File: src/rtl/usb_pulpino_byte_streamer_if.sv
// Bus bundle between the USB register side and the PULPino GPIO byte channel.
// The slave modport is the streamer's view; the master modport drives it.
interface usb_pulpino_byte_streamer_if #(
    parameter int unsigned pDEPTH_LOG2 = 3
);
    // Word input from the register file plus control levels
    logic                   wr_valid_i;
    logic [31:0]            wr_data_i;
    logic                   flush_i;
    logic                   data_in_done_i;
    // Firmware-side ack counter (gpio_out[9:8])
    logic [1:0]             data_in_pulpino_turn;
    // Producer side of the byte channel (gpio_in[9:0])
    logic [7:0]             gpio_data_in;
    logic [1:0]             data_in_io_turn;
    // Status
    logic                   stream_end_o;
    logic [pDEPTH_LOG2:0]   fifo_count_o;
    logic                   fifo_full_o;
    logic                   fifo_empty_o;
    logic                   overflow_o;
    logic                   busy_o;

    modport slave (
        input  wr_valid_i, wr_data_i, flush_i, data_in_done_i, data_in_pulpino_turn,
        output gpio_data_in, data_in_io_turn, stream_end_o, fifo_count_o, fifo_full_o,
               fifo_empty_o, overflow_o, busy_o
    );

    modport master (
        output wr_valid_i, wr_data_i, flush_i, data_in_done_i, data_in_pulpino_turn,
        input  gpio_data_in, data_in_io_turn, stream_end_o, fifo_count_o, fifo_full_o,
               fifo_empty_o, overflow_o, busy_o
    );
endinterface

File: src/rtl/usb_pulpino_byte_streamer.sv
// Word FIFO plus byte serialiser feeding the PULPino GPIO input byte.
// Each byte is published with a 2-bit turn counter; firmware acks by copying
// the counter back, and the channel is free whenever the two counters match.
module usb_pulpino_byte_streamer #(
    parameter int unsigned pDEPTH_LOG2 = 3,
    parameter bit          pLSB_FIRST  = 1'b1
) (
    input  logic                           clk,
    input  logic                           reset_i,
    usb_pulpino_byte_streamer_if.slave     bus
);
    localparam int unsigned cDEPTH = 1 << pDEPTH_LOG2;
    localparam logic [pDEPTH_LOG2:0]   cCNT_ONE = (pDEPTH_LOG2 + 1)'(1);
    localparam logic [pDEPTH_LOG2-1:0] cPTR_ONE = pDEPTH_LOG2'(1);

    typedef enum logic [1:0] {StIdle, StPresent, StWaitAck} state_e;

    state_e                 r_state;
    state_e                 w_state_next;

    logic [31:0]            r_mem [cDEPTH];
    logic [pDEPTH_LOG2-1:0] r_wr_ptr;
    logic [pDEPTH_LOG2-1:0] r_rd_ptr;
    logic [pDEPTH_LOG2:0]   r_count;
    logic                   r_overflow;

    logic [31:0]            r_shift;
    logic [1:0]             r_byte_idx;
    logic [7:0]             r_gpio;
    logic [1:0]             r_io_turn;

    logic                   w_empty;
    logic                   w_full;
    logic                   w_chan_free;
    logic                   w_pop;
    logic                   w_push;
    logic                   w_drop;
    logic                   w_present;
    logic                   w_advance;
    logic [31:0]            w_head;
    logic [31:0]            w_shifted;
    logic [7:0]             w_sel_byte;

    // Count can reach depth, so its MSB alone marks full
    assign w_empty     = (r_count == '0);
    assign w_full      = r_count[pDEPTH_LOG2];
    assign w_chan_free = (bus.data_in_pulpino_turn == r_io_turn);
    assign w_head      = r_mem[r_rd_ptr];

    // State register
    always_ff @(posedge clk or posedge reset_i) begin
        if (reset_i) begin
            r_state <= StIdle;
        end else begin
            r_state <= w_state_next;
        end
    end

    // Next-state logic; flush overrides everything
    always_comb begin
        w_state_next = r_state;
        if (bus.flush_i) begin
            w_state_next = StIdle;
        end else begin
            unique case (r_state)
                StIdle: begin
                    if (w_pop) begin
                        w_state_next = StPresent;
                    end
                end
                StPresent: begin
                    w_state_next = StWaitAck;
                end
                StWaitAck: begin
                    if (w_chan_free) begin
                        w_state_next = (r_byte_idx == 2'd3) ? StIdle : StPresent;
                    end
                end
                default: begin
                    w_state_next = StIdle;
                end
            endcase
        end
    end

    // FSM-decoded strobes and the byte/shift selection
    always_comb begin
        // Never pop while firmware still owes an ack, so a stale ack cannot skip a word
        w_pop     = (r_state == StIdle) && !w_empty && w_chan_free && !bus.flush_i;
        w_present = (r_state == StPresent) && !bus.flush_i;
        w_advance = (r_state == StWaitAck) && w_chan_free && (r_byte_idx != 2'd3)
                    && !bus.flush_i;
        // A write into a full FIFO still lands if the head leaves on the same edge
        w_push    = bus.wr_valid_i && !bus.flush_i && (!w_full || w_pop);
        w_drop    = bus.wr_valid_i && !bus.flush_i && w_full && !w_pop;
        if (pLSB_FIRST) begin
            w_sel_byte = r_shift[7:0];
            w_shifted  = {8'h00, r_shift[31:8]};
        end else begin
            w_sel_byte = r_shift[31:24];
            w_shifted  = {r_shift[23:0], 8'h00};
        end
    end

    // FIFO storage; contents need no reset since pointers gate every read
    always_ff @(posedge clk) begin
        if (w_push) begin
            r_mem[r_wr_ptr] <= bus.wr_data_i;
        end
    end

    // FIFO pointers, occupancy and sticky overflow
    always_ff @(posedge clk or posedge reset_i) begin
        if (reset_i) begin
            r_wr_ptr   <= '0;
            r_rd_ptr   <= '0;
            r_count    <= '0;
            r_overflow <= 1'b0;
        end else if (bus.flush_i) begin
            r_wr_ptr   <= '0;
            r_rd_ptr   <= '0;
            r_count    <= '0;
            r_overflow <= 1'b0;
        end else begin
            if (w_push) begin
                r_wr_ptr <= r_wr_ptr + cPTR_ONE;
            end
            if (w_pop) begin
                r_rd_ptr <= r_rd_ptr + cPTR_ONE;
            end
            unique case ({w_push, w_pop})
                2'b10:   r_count <= r_count + cCNT_ONE;
                2'b01:   r_count <= r_count - cCNT_ONE;
                default: r_count <= r_count;
            endcase
            if (w_drop) begin
                r_overflow <= 1'b1;
            end
        end
    end

    // Serialiser datapath; flush leaves gpio/io_turn alone so firmware stays in step
    always_ff @(posedge clk or posedge reset_i) begin
        if (reset_i) begin
            r_shift    <= '0;
            r_byte_idx <= '0;
            r_gpio     <= '0;
            r_io_turn  <= '0;
        end else begin
            if (w_pop) begin
                r_shift    <= w_head;
                r_byte_idx <= 2'd0;
            end else if (w_advance) begin
                r_shift    <= w_shifted;
                r_byte_idx <= r_byte_idx + 2'd1;
            end
            if (w_present) begin
                r_gpio    <= w_sel_byte;
                r_io_turn <= r_io_turn + 2'd1;
            end
        end
    end

    assign bus.gpio_data_in    = r_gpio;
    assign bus.data_in_io_turn = r_io_turn;
    assign bus.stream_end_o    = bus.data_in_done_i && w_empty && (r_state == StIdle);
    assign bus.fifo_count_o    = r_count;
    assign bus.fifo_full_o     = w_full;
    assign bus.fifo_empty_o    = w_empty;
    assign bus.overflow_o      = r_overflow;
    assign bus.busy_o          = (r_state != StIdle);

endmodule

File: src/flat_wrapper.sv
// flat-port wrapper written by rule: the top's interface ports become plain ports
module usb_pulpino_byte_streamer_flat 
#(
    parameter int unsigned pDEPTH_LOG2 = 3,
    parameter bit          pLSB_FIRST  = 1'b1
)
  (clk, reset_i, bus_wr_valid_i, bus_wr_data_i, bus_flush_i, bus_data_in_done_i, bus_data_in_pulpino_turn, bus_gpio_data_in, bus_data_in_io_turn, bus_stream_end_o, bus_fifo_count_o, bus_fifo_full_o, bus_fifo_empty_o, bus_overflow_o, bus_busy_o);
  usb_pulpino_byte_streamer_if #(.pDEPTH_LOG2(pDEPTH_LOG2)) bus_i ();
  input  logic clk;
  input  logic reset_i;
  input wire logic [$bits(bus_i.wr_valid_i)-1:0] bus_wr_valid_i;
  input wire logic [$bits(bus_i.wr_data_i)-1:0] bus_wr_data_i;
  input wire logic [$bits(bus_i.flush_i)-1:0] bus_flush_i;
  input wire logic [$bits(bus_i.data_in_done_i)-1:0] bus_data_in_done_i;
  input wire logic [$bits(bus_i.data_in_pulpino_turn)-1:0] bus_data_in_pulpino_turn;
  output wire logic [$bits(bus_i.gpio_data_in)-1:0] bus_gpio_data_in;
  output wire logic [$bits(bus_i.data_in_io_turn)-1:0] bus_data_in_io_turn;
  output wire logic [$bits(bus_i.stream_end_o)-1:0] bus_stream_end_o;
  output wire logic [$bits(bus_i.fifo_count_o)-1:0] bus_fifo_count_o;
  output wire logic [$bits(bus_i.fifo_full_o)-1:0] bus_fifo_full_o;
  output wire logic [$bits(bus_i.fifo_empty_o)-1:0] bus_fifo_empty_o;
  output wire logic [$bits(bus_i.overflow_o)-1:0] bus_overflow_o;
  output wire logic [$bits(bus_i.busy_o)-1:0] bus_busy_o;
  assign bus_i.wr_valid_i = bus_wr_valid_i;
  assign bus_i.wr_data_i = bus_wr_data_i;
  assign bus_i.flush_i = bus_flush_i;
  assign bus_i.data_in_done_i = bus_data_in_done_i;
  assign bus_i.data_in_pulpino_turn = bus_data_in_pulpino_turn;
  assign bus_gpio_data_in = bus_i.gpio_data_in;
  assign bus_data_in_io_turn = bus_i.data_in_io_turn;
  assign bus_stream_end_o = bus_i.stream_end_o;
  assign bus_fifo_count_o = bus_i.fifo_count_o;
  assign bus_fifo_full_o = bus_i.fifo_full_o;
  assign bus_fifo_empty_o = bus_i.fifo_empty_o;
  assign bus_overflow_o = bus_i.overflow_o;
  assign bus_busy_o = bus_i.busy_o;
  usb_pulpino_byte_streamer #(.pDEPTH_LOG2(pDEPTH_LOG2), .pLSB_FIRST(pLSB_FIRST)) u_core (.clk(clk), .reset_i(reset_i), .bus(bus_i));
endmodule
File: config.mk
export PLATFORM = ihp-sg13g2
export DESIGN_NAME = usb_pulpino_byte_streamer_flat
export DESIGN_NICKNAME = d
export VERILOG_FILES = /design/src/rtl/usb_pulpino_byte_streamer_if.sv /design/src/rtl/usb_pulpino_byte_streamer.sv /design/src/flat_wrapper.sv
export SDC_FILE = /design/constraint.sdc
export NUM_CORES = 1
export LEC_CHECK = 0
export BUFFER_PORTS_ARGS = -buffer_cell sg13g2_buf_4
export CORE_ASPECT_RATIO = 0.5
export CORE_MARGIN = 25
export CORE_UTILIZATION = 30
export CTS_CLUSTER_SIZE = 6
export DETAILED_ROUTE_END_ITERATION = 6
export GPL_TIMING_DRIVEN = 0
export PLACE_DENSITY_LB_ADDON = 0.2
export SLEW_MARGIN = 5
export SYNTH_ARGS = -nofsm -noshare
export SYNTH_HDL_FRONTEND = slang
export SYNTH_SLANG_ARGS = --single-unit
File: constraint.sdc
create_clock -name clk -period 1.65 [get_ports clk]
set_input_delay 0.165 -clock clk [delete_from_list [all_inputs] [get_ports clk]]
set_output_delay 0.165 -clock clk [all_outputs]
set_load 0.02 [all_outputs]
* After elaboration in Yosys (flattened, before gate mapping)
Memory sizes are Yosys's and may differ from the RTL's.
Index checks and enable logic that the tools add are counted.
** Storage, ports and cells
- Memories kept :: 1
- Bits in registers :: 57
- Input bits :: 39
- Output and inout port bits :: 19
- RAM bits :: 256
** Operators by class
- Add/subtract/negate cells :: 6
- Equality and inequality tests :: 9
- Reduce and logical (&&, ||, !) cells :: 27
- Multiplexer cells :: 19
** Memory list
- u_core.r_mem :: depth 8, bits a word 32, read ports 1, clocked after Yosys merged registers in 0, wr ports 1, line usb_pulpino_byte_streamer.sv:21 : logic [31:0] r_mem [cDEPTH];
** Operators by type and width (count)
- $mux W32 :: 2
- $logic_and A1 B1 Y1 :: 13
- $mux W3 :: 4
- $mux W2 :: 5
- $reduce_bool A2 Y1 :: 5
- $pmux W4 S2 :: 1
- $add A3 B1 Y3 const B :: 2
- $eq A2 B2 Y1 const B :: 3
- $ne A3 B2 Y1 const B :: 2
- $pmux W2 S3 :: 1
- $mux W1 :: 5
- $add A2 B1 Y2 const B :: 2
- $add A4 B1 Y4 const B :: 1
- $eq A2 B1 Y1 const B :: 2
- $logic_not A1 Y1 :: 4
- $logic_not A4 Y1 :: 1
- $mux W4 :: 1
- $sub A4 B1 Y4 const B :: 1
- $reduce_bool A3 Y1 :: 1
- $eq A2 B2 Y1 :: 1
- $logic_not A2 Y1 :: 1
- $ne A2 B2 Y1 const B :: 1
- $reduce_and A2 Y1 :: 1
- $logic_or A1 B1 Y1 :: 1

* Logic depth before layout (Yosys ltp)
Gate-level depths: netlist (run 1).
- Word-level depth :: 10
- Depth in mapped cells :: 8
- Depth with buffers taken out :: 5

* Worst setup path after synthesis (run 1)
OpenSTA, ideal clock, no wires.
- Path kind :: flip-flop to flip-flop
- From :: register u_core.r_io_turn[0] (netlist: u_core.bus.data_in_io_turn[0])
- To :: memory u_core.r_mem[4][10]
- Path slack :: 0.254 ns
- Period minus slack after synthesis :: 1.396 ns
- Cell stages (with the launch flop) :: 8
- Data required time :: 1.528 ns
- Setup time :: 0.122 ns
- Arrival :: 1.274 ns
- Path through :: dfrbpq_1 > xnor2_1 > nand3_1 > buf_4 > and2_2 > nor3_2 > buf_8 > mux2_1
** Between the ends
- Word-level cells in the longest chain between the ends :: 7
** Ends and longest elaborated chain
- from (decl) :: line usb_pulpino_byte_streamer.sv:30 : logic [1:0] r_io_turn;
- from (signal assigned) :: line usb_pulpino_byte_streamer.sv:159 : r_io_turn <= r_io_turn + 2'd1;
- $eq A2 B2 Y1 :: line usb_pulpino_byte_streamer.sv:47 : assign w_chan_free = (bus.data_in_pulpino_turn == r_io_turn);
- $logic_and A1 B1 Y1 (2 in series) :: line usb_pulpino_byte_streamer.sv:89 : w_pop = (r_state == StIdle) && !w_empty && w_chan_free && !bus.flush_i;
- $logic_or A1 B1 Y1 :: line usb_pulpino_byte_streamer.sv:94 : w_push = bus.wr_valid_i && !bus.flush_i && (!w_full || w_pop);
- $logic_and A1 B1 Y1 :: line usb_pulpino_byte_streamer.sv:94
- $mux W1 :: line usb_pulpino_byte_streamer.sv:107 : if (w_push) begin
- $mux W1 (not written as such) :: line usb_pulpino_byte_streamer.sv:108 : r_mem[r_wr_ptr] <= bus.wr_data_i;
- to (decl) :: line usb_pulpino_byte_streamer.sv:21
No other way between the ends.

* Final worst setup path (run 1)
- From :: register u_core.r_io_turn[1] (netlist: u_core.bus.data_in_io_turn[1])
- To :: memory u_core.r_mem[0][10]
The elaborated chain is that of the path after synthesis.

==> impl_metrics.json, run 1 <==
{
  "status": "complete, no violations",
  "gp_congestion": 0.472,
  "clockBufferDepth": 3,
  "drt_iter0_markers": 300,
  "ir_worst_vdd_mv": 14.9,
  "path_buf_inv": 3,
  "drv_cap": 0,
  "nNetsFinal": 1452,
  "clk_pin_slew_ns": 0.02,
  "num_vias": 8489,
  "placed_cells_incl_taps": 1337,
  "synth_top_cell_area_share_pct": 58.9,
  "crit_cells": 8,
  "crit_path_end": "u_core.r_mem[0][10]",
  "ant_nets": 0,
  "dieWidth_um": 467,
  "r2r-start": "u_core.bus.data_in_io_turn[1]",
  "antenna_found_initial": 0,
  "grt_pass1_wl_um": 80400,
  "metal3_usage_pct": 10.3,
  "instances_no_fill": 1416,
  "clock_skew_ns": 0.00744,
  "tap_cells": 0,
  "htree_levels": 3,
  "setup_viol": 0,
  "rr_worst_depth": 8,
  "p_per_area_nw_per_um2": 744,
  "cp_slowest_stage_delay_ns": 0.22,
  "criticalPathCategory": "flip-flop to flip-flop",
  "tightest_slew_ns": 0.369,
  "power.leakage_nw": 3550,
  "metal4_usage_pct": 0.0352,
  "ys_seq_elements": 313,
  "fillers": 5006,
  "clkLatencyLatePin_ns": 0.29,
  "wl_um": 55000,
  "grt_max_degree": 9,
  "cts_tree": "built",
  "design_area_um2": 32200,
  "worstPathArrival_ns": 1.73,
  "clock-sinks": 313,
  "regToRegSetupSlack_ns": 0.08,
  "post-route-period-util_pct": 95.0,
  "cp.required_ns": 1.81,
  "hold_viol_final": 0,
  "cpMaxStageDelayCell": "dfrbpq_1",
  "slew_headroom_pct": 85.3,
  "ys_warn_count": 1,
  "portBuffers": 24,
  "cts_hold_buffers": 0,
  "rsz0062_at_grt": "false",
  "synthCells": 990,
  "metal2_length_um": 28900,
  "routedWlPerCell_um": 38.9,
  "die_height_um": 258,
  "wl_metal4_um": 413,
  "period_needed_ns": 1.57,
  "r2r-end": "u_core.r_mem[0][10]",
  "placed_area_um2": 28700,
  "synth_top_area_cell": "dfrbpq_1",
  "numCtsBuffers": 62,
  "top_usage_layer": "Metal2",
  "initial_core_util_pct": 30.6,
  "yosysUniqueCellTypes": 33,
  "num_antenna_cells": 0,
  "metal2_usage_pct": 14.2,
  "drt_first_pass_iters": 4,
  "dp_hpwl_um": 41600,
  "cpMostUsedCell": "buf_2",
  "grt.overflow.total": 0,
  "crit_family": "buffers and inverters",
  "core_area_um2": 84900,
  "crit_start": "u_core.bus.data_in_io_turn[1]",
  "dr_wl_metal3_um": 25800,
  "worstSetupStartpointType": "flip-flop",
  "avgSynthCellArea_um2": 26.3,
  "end_kind": "flip-flop",
  "slew_viol_final": 0,
  "max_freq_mhz": 638,
  "hold_slack_ns": 0.114,
  "drv_fanout": 0,
  "hp-class": "primary input to flip-flop",
  "routed_via_density": 6.00,
  "root_buffer": "buf_16",
  "area_growth_pct": 23.6,
  "synth_area_leaders": "dfrbpq_1 (59%), mux2_1 (20%), mux4_1 (9.4%)",
  "ys_seq_area_share_pct": 58.9,
  "route.detailed.drc": 0,
  "cp_max_fo": 8,
  "setup_tns_ns": 0,
  "crit_chain": "xnor2_1, nand3_1, buf_4, a21oi_2, nand2_2, buf_2, buf_2, mux2_1",
  "dieArea_um2": 121000,
  "grt_pass1_vias": 9532,
  "grt_usage_pct": 6.04,
  "drive_gt1_share_pct": 14.3,
  "io_pins": 58,
  "rows": 54,
  "syn_area_um2": 26000
}
==> kinds of logic after synthesis <==
kind of cell | synth area share (%)
mux | 29.7
flops | 58.9
simple gates | 5.44
buf+inv | 4.20
compound gates | 1.19
xor+xnor | 0.502
other cells | 0.0279
==> worst min path at each step <==
stage	from	end	slack (ns)	depth (start not counted)
after floorplan	u_core.r_byte_idx[1]	u_core.r_byte_idx[1]	0.26	2
after global placement	u_core.r_byte_idx[1]	u_core.r_byte_idx[1]	0.27	2
after detailed placement	u_core.r_byte_idx[1]	u_core.r_byte_idx[1]	0.28	2
after CTS	bus_flush_i	u_core.r_state[1]	0.06	3
after global routing	bus_flush_i	u_core.r_state[1]	0.06	3
final	bus_flush_i	u_core.r_state[1]	0.11	3
==> worst reg2reg max path, delay by kind of cell, from the launching register on <==
kind	cells	stage delay, ns
AND/OR/NAND/NOR	2	0.31
AO/OA/AOI/OAI	1	0.11
XOR/XNOR	1	0.15
flip-flops	1	0.22
multiplexers	1	0.17
buffers and inverters	3	0.49
==> metal layers <==
metal,vias up,part of all wire [%]
Metal1,4478,-
Metal2,3937,52
Metal3,74,47
Metal4,0,0.75
Metal5,-,0
==> placed cells by master, fill, tap and decap left out, types with 3 or more instances in the layout <==
master    count
a21oi_1      10
a21oi_2       7
buf_1        89
buf_16       65
buf_2        38
buf_4        62
buf_8        19
dfrbpq_1    312
inv_1        11
mux2_1      288
mux2_2        4
mux4_1       64
nand2_1      55
nand3_1      63
nor2_1       17
nor2b_1       8
nor3_2        3
o21ai_1      12
or2_1         3
tiehi       256
xnor2_1       7
==> through the flow <==
stage | utilization (%) | worst slack (ns) | power [mW]
3_5_place_dp | 33.8 | -0.969 | 15.6
2_1_floorplan | - | 0.254 | 14.6
5_1_grt | 37.9 | 0.0000944 | 24.7
3_3_place_gp | 33.2 | -0.232 | 15.5
6_report | 37.9 | 0.0824 | 23.9
4_1_cts | 37.7 | 0.00159 | 24.0
==> registers in the layout, summed over array words and instances, names as in the netlist <==
name and cells:
u_core.r_state 2, u_core.r_byte_idx 2, u_core.bus.fifo_count_o 4, u_core.bus.data_in_io_turn 2, u_core.bus.gpio_data_in 8, u_core.r_wr_ptr 3
u_core.r_shift 32, u_core.r_mem 256, u_core.r_rd_ptr 3, u_core.bus.overflow_o 1
==> cells in the mapped netlist <==
master      n
a21o_1      2
a21oi_1    15
a21oi_2     2
a22oi_1     1
and2_1      1
and2_2      1
and3_1      2
and4_1      1
buf_1      64
buf_2      16
buf_4      15
buf_8       9
dfrbpq_1  313
inv_1      10
mux2_1    288
mux2_2      4
mux4_1     64
nand2_1    55
nand2_2     2
nand2b_1    2
nand3_1    63
nand3b_1    2
nand4_1     2
nor2_1     17
nor2b_1     8
nor3_1      3
nor3_2      2
o21ai_1    12
or2_1       3
or4_1       1
tiehi       1
xnor2_1     7
xor2_1      2
==> area by class of cell <==
class	instances	area, um^2	share of cell area, %
Inverter	10	54.4	0.169
Clock buffer	65	2950	9.16
Clock inverter	2	16.3	0.0507
Sequential cell	313	15300	47.6
Multi-Input combinational cell	562	9630	29.9
Timing Repair Buffer	104	1260	3.92
Tie cell	256	1860	5.77
Buffer	104	1080	3.35
==> power by group <==
part	switching, mW	internal [mW]	total (mW)
logic	1.23	1.56	2.79
clock network	2.59	5.72	8.31
registers	0.539	12.3	12.8
==> what timing repair did <==
item / in CTS / in global routing
gates resized for setup: 67 / 30
pin swaps: 5 / 3
setup buffers: 11 / 1
endpoints found under the setup margin: 239 / 210
No activity file was read; power rests on OpenSTA's default activity.
==> run 2: changes to the inputs <==
--- a/config.mk
+++ b/config.mk
@@ -5,6 +5,7 @@
 export SDC_FILE = /design/constraint.sdc
 export NUM_CORES = 1
 export LEC_CHECK = 0
+export ABC_AREA = 1
 export BUFFER_PORTS_ARGS = -buffer_cell sg13g2_buf_4
 export CORE_ASPECT_RATIO = 0.5
 export CORE_MARGIN = 25
==> run 2 against run 1 <==
First-iteration DRC count grew 78%; global-route usage increased by 1.1 points; sequential power increased by 5%; register-to-register slack worse by 0.04 ns; core utilization rose by 1.6 points; via count is 38% higher; worst setup slack got worse by 0.036 ns; synthesized area increased by 1.5%; clock skew is 0.0032 ns higher; critical path type unchanged; critical endpoint is now u_core.r_shift[21]; largest cell class unchanged.
==> impl_metrics.json, run 2 <==
{
  "area_growth_pct": 30.1,
  "wl_metal4_um": 1380,
  "num_antenna_cells": 0,
  "cts_hold_buffers": 0,
  "min_path_cells": 3,
  "ys_seq_area_share_pct": 58.0,
  "most-common-layout-cells": "nand2_1 (354), o21ai_1 (307), dfrbpq_1 (306)",
  "period_needed_ns": 1.60,
  "io_pins": 58,
  "grt_pass1_vias": 12482,
  "ir_worst_vdd_mv": 15.9,
  "instances_no_fill": 2052,
  "root_buffer": "buf_16",
  "power.leakage_nw": 3510,
  "regToRegSetupSlack_ns": 0.05,
  "grt.overflow.total": 0,
  "hp-class": "primary input to flip-flop",
  "drv_fanout": 0,
  "wl_um": 68400,
  "placed_area_um2": 30000,
  "placed_cells_incl_taps": 1969,
  "core_area_um2": 87100,
  "dieArea_um2": 122000,
  "grt_pass1_wl_um": 98500,
  "metal2_length_um": 33300,
  "num_vias": 11698,
  "synth_ff_type": "dfrbpq_1",
  "clk_pin_slew_ns": 0.02,
  "ys_top_cells_by_count": "nand2_1 (362), dfrbpq_1 (313), o21ai_1 (307), a21oi_1 (122), a21o_1 (93)",
  "clock-sinks": 313,
  "drive_gt1_share_pct": 17.8,
  "synth_top_cell_area_share_pct": 58.0,
  "min_from": "bus_wr_valid_i",
  "p_per_area_nw_per_um2": 758,
  "drt_first_pass_iters": 5,
  "ys_warn_count": 1,
  "routedWlPerCell_um": 33.3,
  "rows": 55,
  "criticalPathCategory": "flip-flop to flip-flop",
  "initial_core_util_pct": 30.3,
  "clkLatencyLatePin_ns": 0.29,
  "cp.required_ns": 1.81,
  "grt_usage_pct": 7.15,
  "r2r-start": "u_core.r_rd_ptr[2]",
  "cts_tree": "built",
  "setup_viol": 0,
  "yosysMostFrequentCell": "nand2_1",
  "portBuffers": 56,
  "dieWidth_um": 470,
  "worstPathArrival_ns": 1.77,
  "clockBufferDepth": 3,
  "top_register": "u_core.r_mem",
  "htree_levels": 3,
  "avgSynthCellArea_um2": 17.2,
  "setup_ws_ns": 0.0460,
  "ant_nets": 0,
  "gp_congestion": 0.456,
  "worstSetupStartpointType": "flip-flop",
  "r2r-end": "u_core.r_shift[21]",
  "post-route-period-util_pct": 97.2,
  "numCtsBuffers": 62,
  "clock_skew_ns": 0.0106,
  "max_freq_mhz": 623,
  "rr_worst_depth": 10,
  "yosysUniqueCellTypes": 26,
  "dp_hpwl_um": 52800,
  "hold_viol_final": 0,
  "drv_cap": 0,
  "rsz0062_at_grt": "true",
  "route.detailed.drc": 0,
  "hold_end": "u_core.bus.overflow_o",
  "grt_max_degree": 9,
  "antenna_found_initial": 0,
  "drt_iter0_markers": 533,
  "syn_area_um2": 26400,
  "synth_top_area_cell": "dfrbpq_1",
  "design_area_um2": 34400,
  "tap_cells": 0,
  "final_common_cell": "nand2_1",
  "largest_reg_flops": 256,
  "slew_headroom_pct": 85.9,
  "routed_via_density": 5.70,
  "end_kind": "flip-flop",
  "ys_seq_elements": 313,
  "tightest_slew_ns": 0.353,
  "synthCells": 1540,
  "dp_slack_ns": -0.761,
  "cp_max_fo": 8,
  "status": "complete, no violations",
  "synth_area_leaders": "dfrbpq_1 (58%), o21ai_1 (11%), nand2_1 (9.9%)",
  "slew_viol_final": 0,
  "nNetsFinal": 2088,
  "dr_wl_metal3_um": 33700,
  "die_height_um": 260
}
==> run 2: cell types whose count changed in the layout (fill, tap and decap cells not counted), sizes merged, moves of 64 or more <==
cell   delta
o21ai   +295
inv      +79
buf      +94
a21oi   +105
mux2    -284
mux4     -64
a21o     +91
nand2   +309
==> run 2: where the power goes <==
part / switching (mW) / total, mW / internal (mW)
combinational: 2.41 / 4.24 / 1.83
sequential: 0.613 / 13.5 / 12.9
clock: 2.63 / 8.35 / 5.72
==> run 2: metrics by stage <==
stage          total power, mW  setup TNS, ns  util [%]  hold slack, ns
2_1_floorplan             15.7              0         -           0.265
3_3_place_gp              17.1         -16.55      33.4           0.276
3_5_place_dp              17.3        -142.95      34.4           0.280
4_1_cts                   25.9              0      38.8          0.0357
5_1_grt                   27.0         -0.172      39.5          0.0419
6_report                  26.1              0      39.5          0.0766
==> run 2: routing by layer <==
layer | part of all wire, % | GRT usage [%] | vias to the layer above
Metal1 | - | - | 6188
Metal2 | 49 | 15.6 | 5375
Metal3 | 49 | 13.1 | 135
Metal4 | 2.0 | 0.0611 | 0
Metal5 | 0 | 0 | -
==> run 2: critical path, cell delays in order (launching register included) <==
cell,delay (ns)
dfrbpq_1,0.16
buf_1,0.09
inv_2,0.07
buf_4,0.12
buf_4,0.15
buf_4,0.15
buf_4,0.16
a21oi_1,0.10
nor4_2,0.30
nand2_1,0.11
nand3_1,0.04
==> run 2: cell families after synthesis <==
kind of cell | after synthesis | share of synthesized area (%)
xor+xnor | 5 | 0.275
other cells | 1 | 0.0275
compound gates | 522 | 19.2
simple gates | 490 | 14.4
buf+inv | 201 | 7.52
mux | 8 | 0.549
flops | 313 | 58.0
==> run 2: cell type report <==
type	count	area, um^2
fillers	5446	52700
flip-flops and latches	313	15300
multi-input cells	1025	9410
clock buffers	65	2950
repair buffers	190	2670
tie cells	256	1860
plain buffers	112	1640
inverters	89	506
clock inverters	2	16.3
==> run 2: worst max path at each step <==
stage | startpoint | end | slack (ns) | cells past startpoint
2_1_floorplan | reset_i | u_core.bus.data_in_io_turn[0] | 0.28 | 1
3_3_place_gp | u_core.r_rd_ptr[2] | u_core.r_shift[22] | -0.38 | 8
3_5_place_dp | u_core.r_rd_ptr[2] | u_core.r_shift[22] | -0.76 | 10
4_1_cts | u_core.r_rd_ptr[2] | u_core.r_shift[28] | 0.0005 | 8
5_1_grt | u_core.bus.data_in_io_turn[1] | u_core.r_mem[5][18] | -0.02 | 12
6_report | u_core.r_rd_ptr[2] | u_core.r_shift[21] | 0.05 | 10
==> run 2: what timing repair did <==
action / 4_1_cts / 5_1_grt
setup buffers: 5 / 11
gates cloned: 0 / 0
setup endpoints to repair: 287 / 255
pin swaps: 9 / 18
resized for setup: 198 / 91
==> run 3: changes to the inputs <==
--- a/config.mk
+++ b/config.mk
@@ -9,7 +9,7 @@
 export BUFFER_PORTS_ARGS = -buffer_cell sg13g2_buf_4
 export CORE_ASPECT_RATIO = 0.5
 export CORE_MARGIN = 25
-export CORE_UTILIZATION = 30
+export CORE_UTILIZATION = 40
 export CTS_CLUSTER_SIZE = 6
 export DETAILED_ROUTE_END_ITERATION = 6
 export GPL_TIMING_DRIVEN = 0
==> run 3 against run 2 <==
Global-route usage grew 1.6 points; sequential power about the same; total power decreased by 0.51%; clock power barely moved; flip-flop and latch count unchanged; wire length shrank 3.9%; combinational power fell by 3%; via count grew 1.6%; core utilization is 14 points higher; worst setup slack better by 0.020 ns; clock-buffer cell count stayed put; die area is 21% lower.
==> impl_metrics.json, run 3 (same netlist as run 2, synthesis figures left out) <==
{
  "drt_first_pass_iters": 4,
  "drive_gt1_share_pct": 16.9,
  "power_mw": 25.9,
  "power.leakage_nw": 2120,
  "regToRegSetupSlack_ns": 0.07,
  "ant_nets": 0,
  "largest_reg_flops": 256,
  "worstSetupStartpointType": "flip-flop",
  "path_buf_inv": 6,
  "clock_skew_ns": 0.0112,
  "dieArea_um2": 95800,
  "r2r-end": "u_core.r_shift[23]",
  "slew_viol_final": 0,
  "r2r-start": "u_core.r_rd_ptr[2]",
  "setup_viol": 0,
  "drv_fanout": 0,
  "top_register": "u_core.r_mem",
  "portBuffers": 56,
  "ir_worst_vdd_mv": 46.8,
  "cts_tree": "built",
  "grt_usage_pct": 8.79,
  "dr_wl_metal3_um": 32700,
  "tap_cells": 0,
  "post-route-period-util_pct": 96.0,
  "cpMaxStageDelayCell": "nor4_2",
  "cp_slowest_stage_delay_ns": 0.29,
  "rsz0062_at_grt": "true",
  "clk_pin_slew_ns": 0.02,
  "hp-class": "primary input to flip-flop",
  "routed_via_density": 5.79,
  "max_freq_mhz": 631,
  "design_area_um2": 34300,
  "root_buffer": "buf_16",
  "clockBufferDepth": 3,
  "die_height_um": 232,
  "wl_um": 65700,
  "metal2_length_um": 31200,
  "dieWidth_um": 414,
  "antenna_found_initial": 0,
  "fillers": 3570,
  "core_area_um2": 64500,
  "cp_max_fo": 8,
  "p_per_area_nw_per_um2": 756,
  "final_util_pct": 53.2,
  "wl_metal4_um": 1660,
  "min_path_cells": 3,
  "area_growth_pct": 29.8,
  "crit_chain": "buf_1, inv_2, buf_2, buf_4, buf_4, buf_8, a21oi_1, nor4_2, nand2_1, nand3_1",
  "cp.required_ns": 1.81,
  "num_antenna_cells": 0,
  "grt_pass1_vias": 12412,
  "cpMostUsedCell": "buf_4",
  "io_pins": 58,
  "regArea_um2": 15300,
  "most-common-layout-cells": "nand2_1 (358), dfrbpq_1 (308), o21ai_1 (307)",
  "hold_viol_final": 0,
  "final_common_cell": "nand2_1",
  "dp_hpwl_um": 50900,
  "crit_cells": 10,
  "hold_end": "u_core.bus.overflow_o",
  "route.detailed.drc": 0,
  "numCtsBuffers": 62,
  "grt_pass1_wl_um": 95200,
  "grt_max_degree": 9,
  "rows": 47,
  "routedWlPerCell_um": 32.0,
  "min_from": "bus_wr_valid_i",
  "grt.overflow.total": 0,
  "tightest_slew_ns": 0.298,
  "cts_hold_buffers": 0,
  "placed_area_um2": 30000,
  "drv_cap": 0,
  "crit_start": "u_core.r_rd_ptr[2]",
  "initial_core_util_pct": 41.0,
  "drt_iter0_markers": 560,
  "period_needed_ns": 1.58,
  "worstPathArrival_ns": 1.74,
  "num_vias": 11884,
  "clock-sinks": 313,
  "crit_family": "buffers and inverters",
  "gp_congestion": 0.457,
  "nNetsFinal": 2089,
  "slew_headroom_pct": 88.1,
  "clkLatencyLatePin_ns": 0.29,
  "status": "complete, no violations",
  "end_kind": "flip-flop",
  "criticalPathCategory": "flip-flop to flip-flop",
  "multi_input_area_um2": 9380,
  "htree_levels": 3,
  "rr_worst_depth": 10
}
## run 3: cell type report
cell class / count / area share, %
tie: 256 / 5.42
clock inverter: 2 / 0.0476
clock buffer: 65 / 8.59
inverter: 89 / 1.48
multi-input combinational: 1025 / 27.3
sequential: 313 / 44.7
buffer: 112 / 4.81
timing repair buffer: 191 / 7.58
## run 3: per-layer routing
| metal | track usage (%) | share of wire [%] | vias to the layer above |
|---|---|---|---|
| Metal5 | 0.0669 | 0.25 | - |
| Metal4 | 0.236 | 2.5 | 6 |
| Metal3 | 16.2 | 50 | 179 |
| Metal2 | 18.9 | 47 | 5504 |
| Metal1 | - | - | 6195 |
## run 3: what timing repair did
| item | CTS | global route |
|---|---|---|
| endpoints found under the setup margin | 284 | 264 |
| setup buffers | 4 | 12 |
| gates resized for setup | 173 | 79 |
| pin swaps | 9 | 18 |
## run 3: worst max path at each step
stage	end	slack, ns
final	u_core.r_shift[23]	0.07
after global routing	u_core.r_shift[8]	-0.01
after CTS	u_core.r_mem[6][29]	0.0009
after detailed placement	u_core.r_shift[22]	-0.77
after global placement	u_core.r_shift[22]	-0.32
after floorplan	u_core.bus.data_in_io_turn[0]	0.28
## run 3: tightest hold or removal path: stages
cell,delay [ns]
buf_4,0.06
nand3_1,0.04
a21oi_1,0.06
## run 3: report_power, final
part / internal, mW / switching, mW / total [mW]
Sequential: 12.9 / 0.620 / 13.5
Clock: 5.72 / 2.61 / 8.33
Combinational: 1.74 / 2.39 / 4.13
Total: 20.3 / 5.62 / 25.9
## run 3: through the flow
step           setup WS [ns]  TNS (ns)  hold slack [ns]  cells
2_1_floorplan          0.278         0            0.265   1795
3_3_place_gp          -0.318    -13.28            0.275   1851
3_5_place_dp          -0.772   -121.11            0.280   1970
4_1_cts             0.000930         0           0.0321   2041
5_1_grt             -0.00978   -0.0355           0.0591   2053
6_report              0.0663         0           0.0836   2053
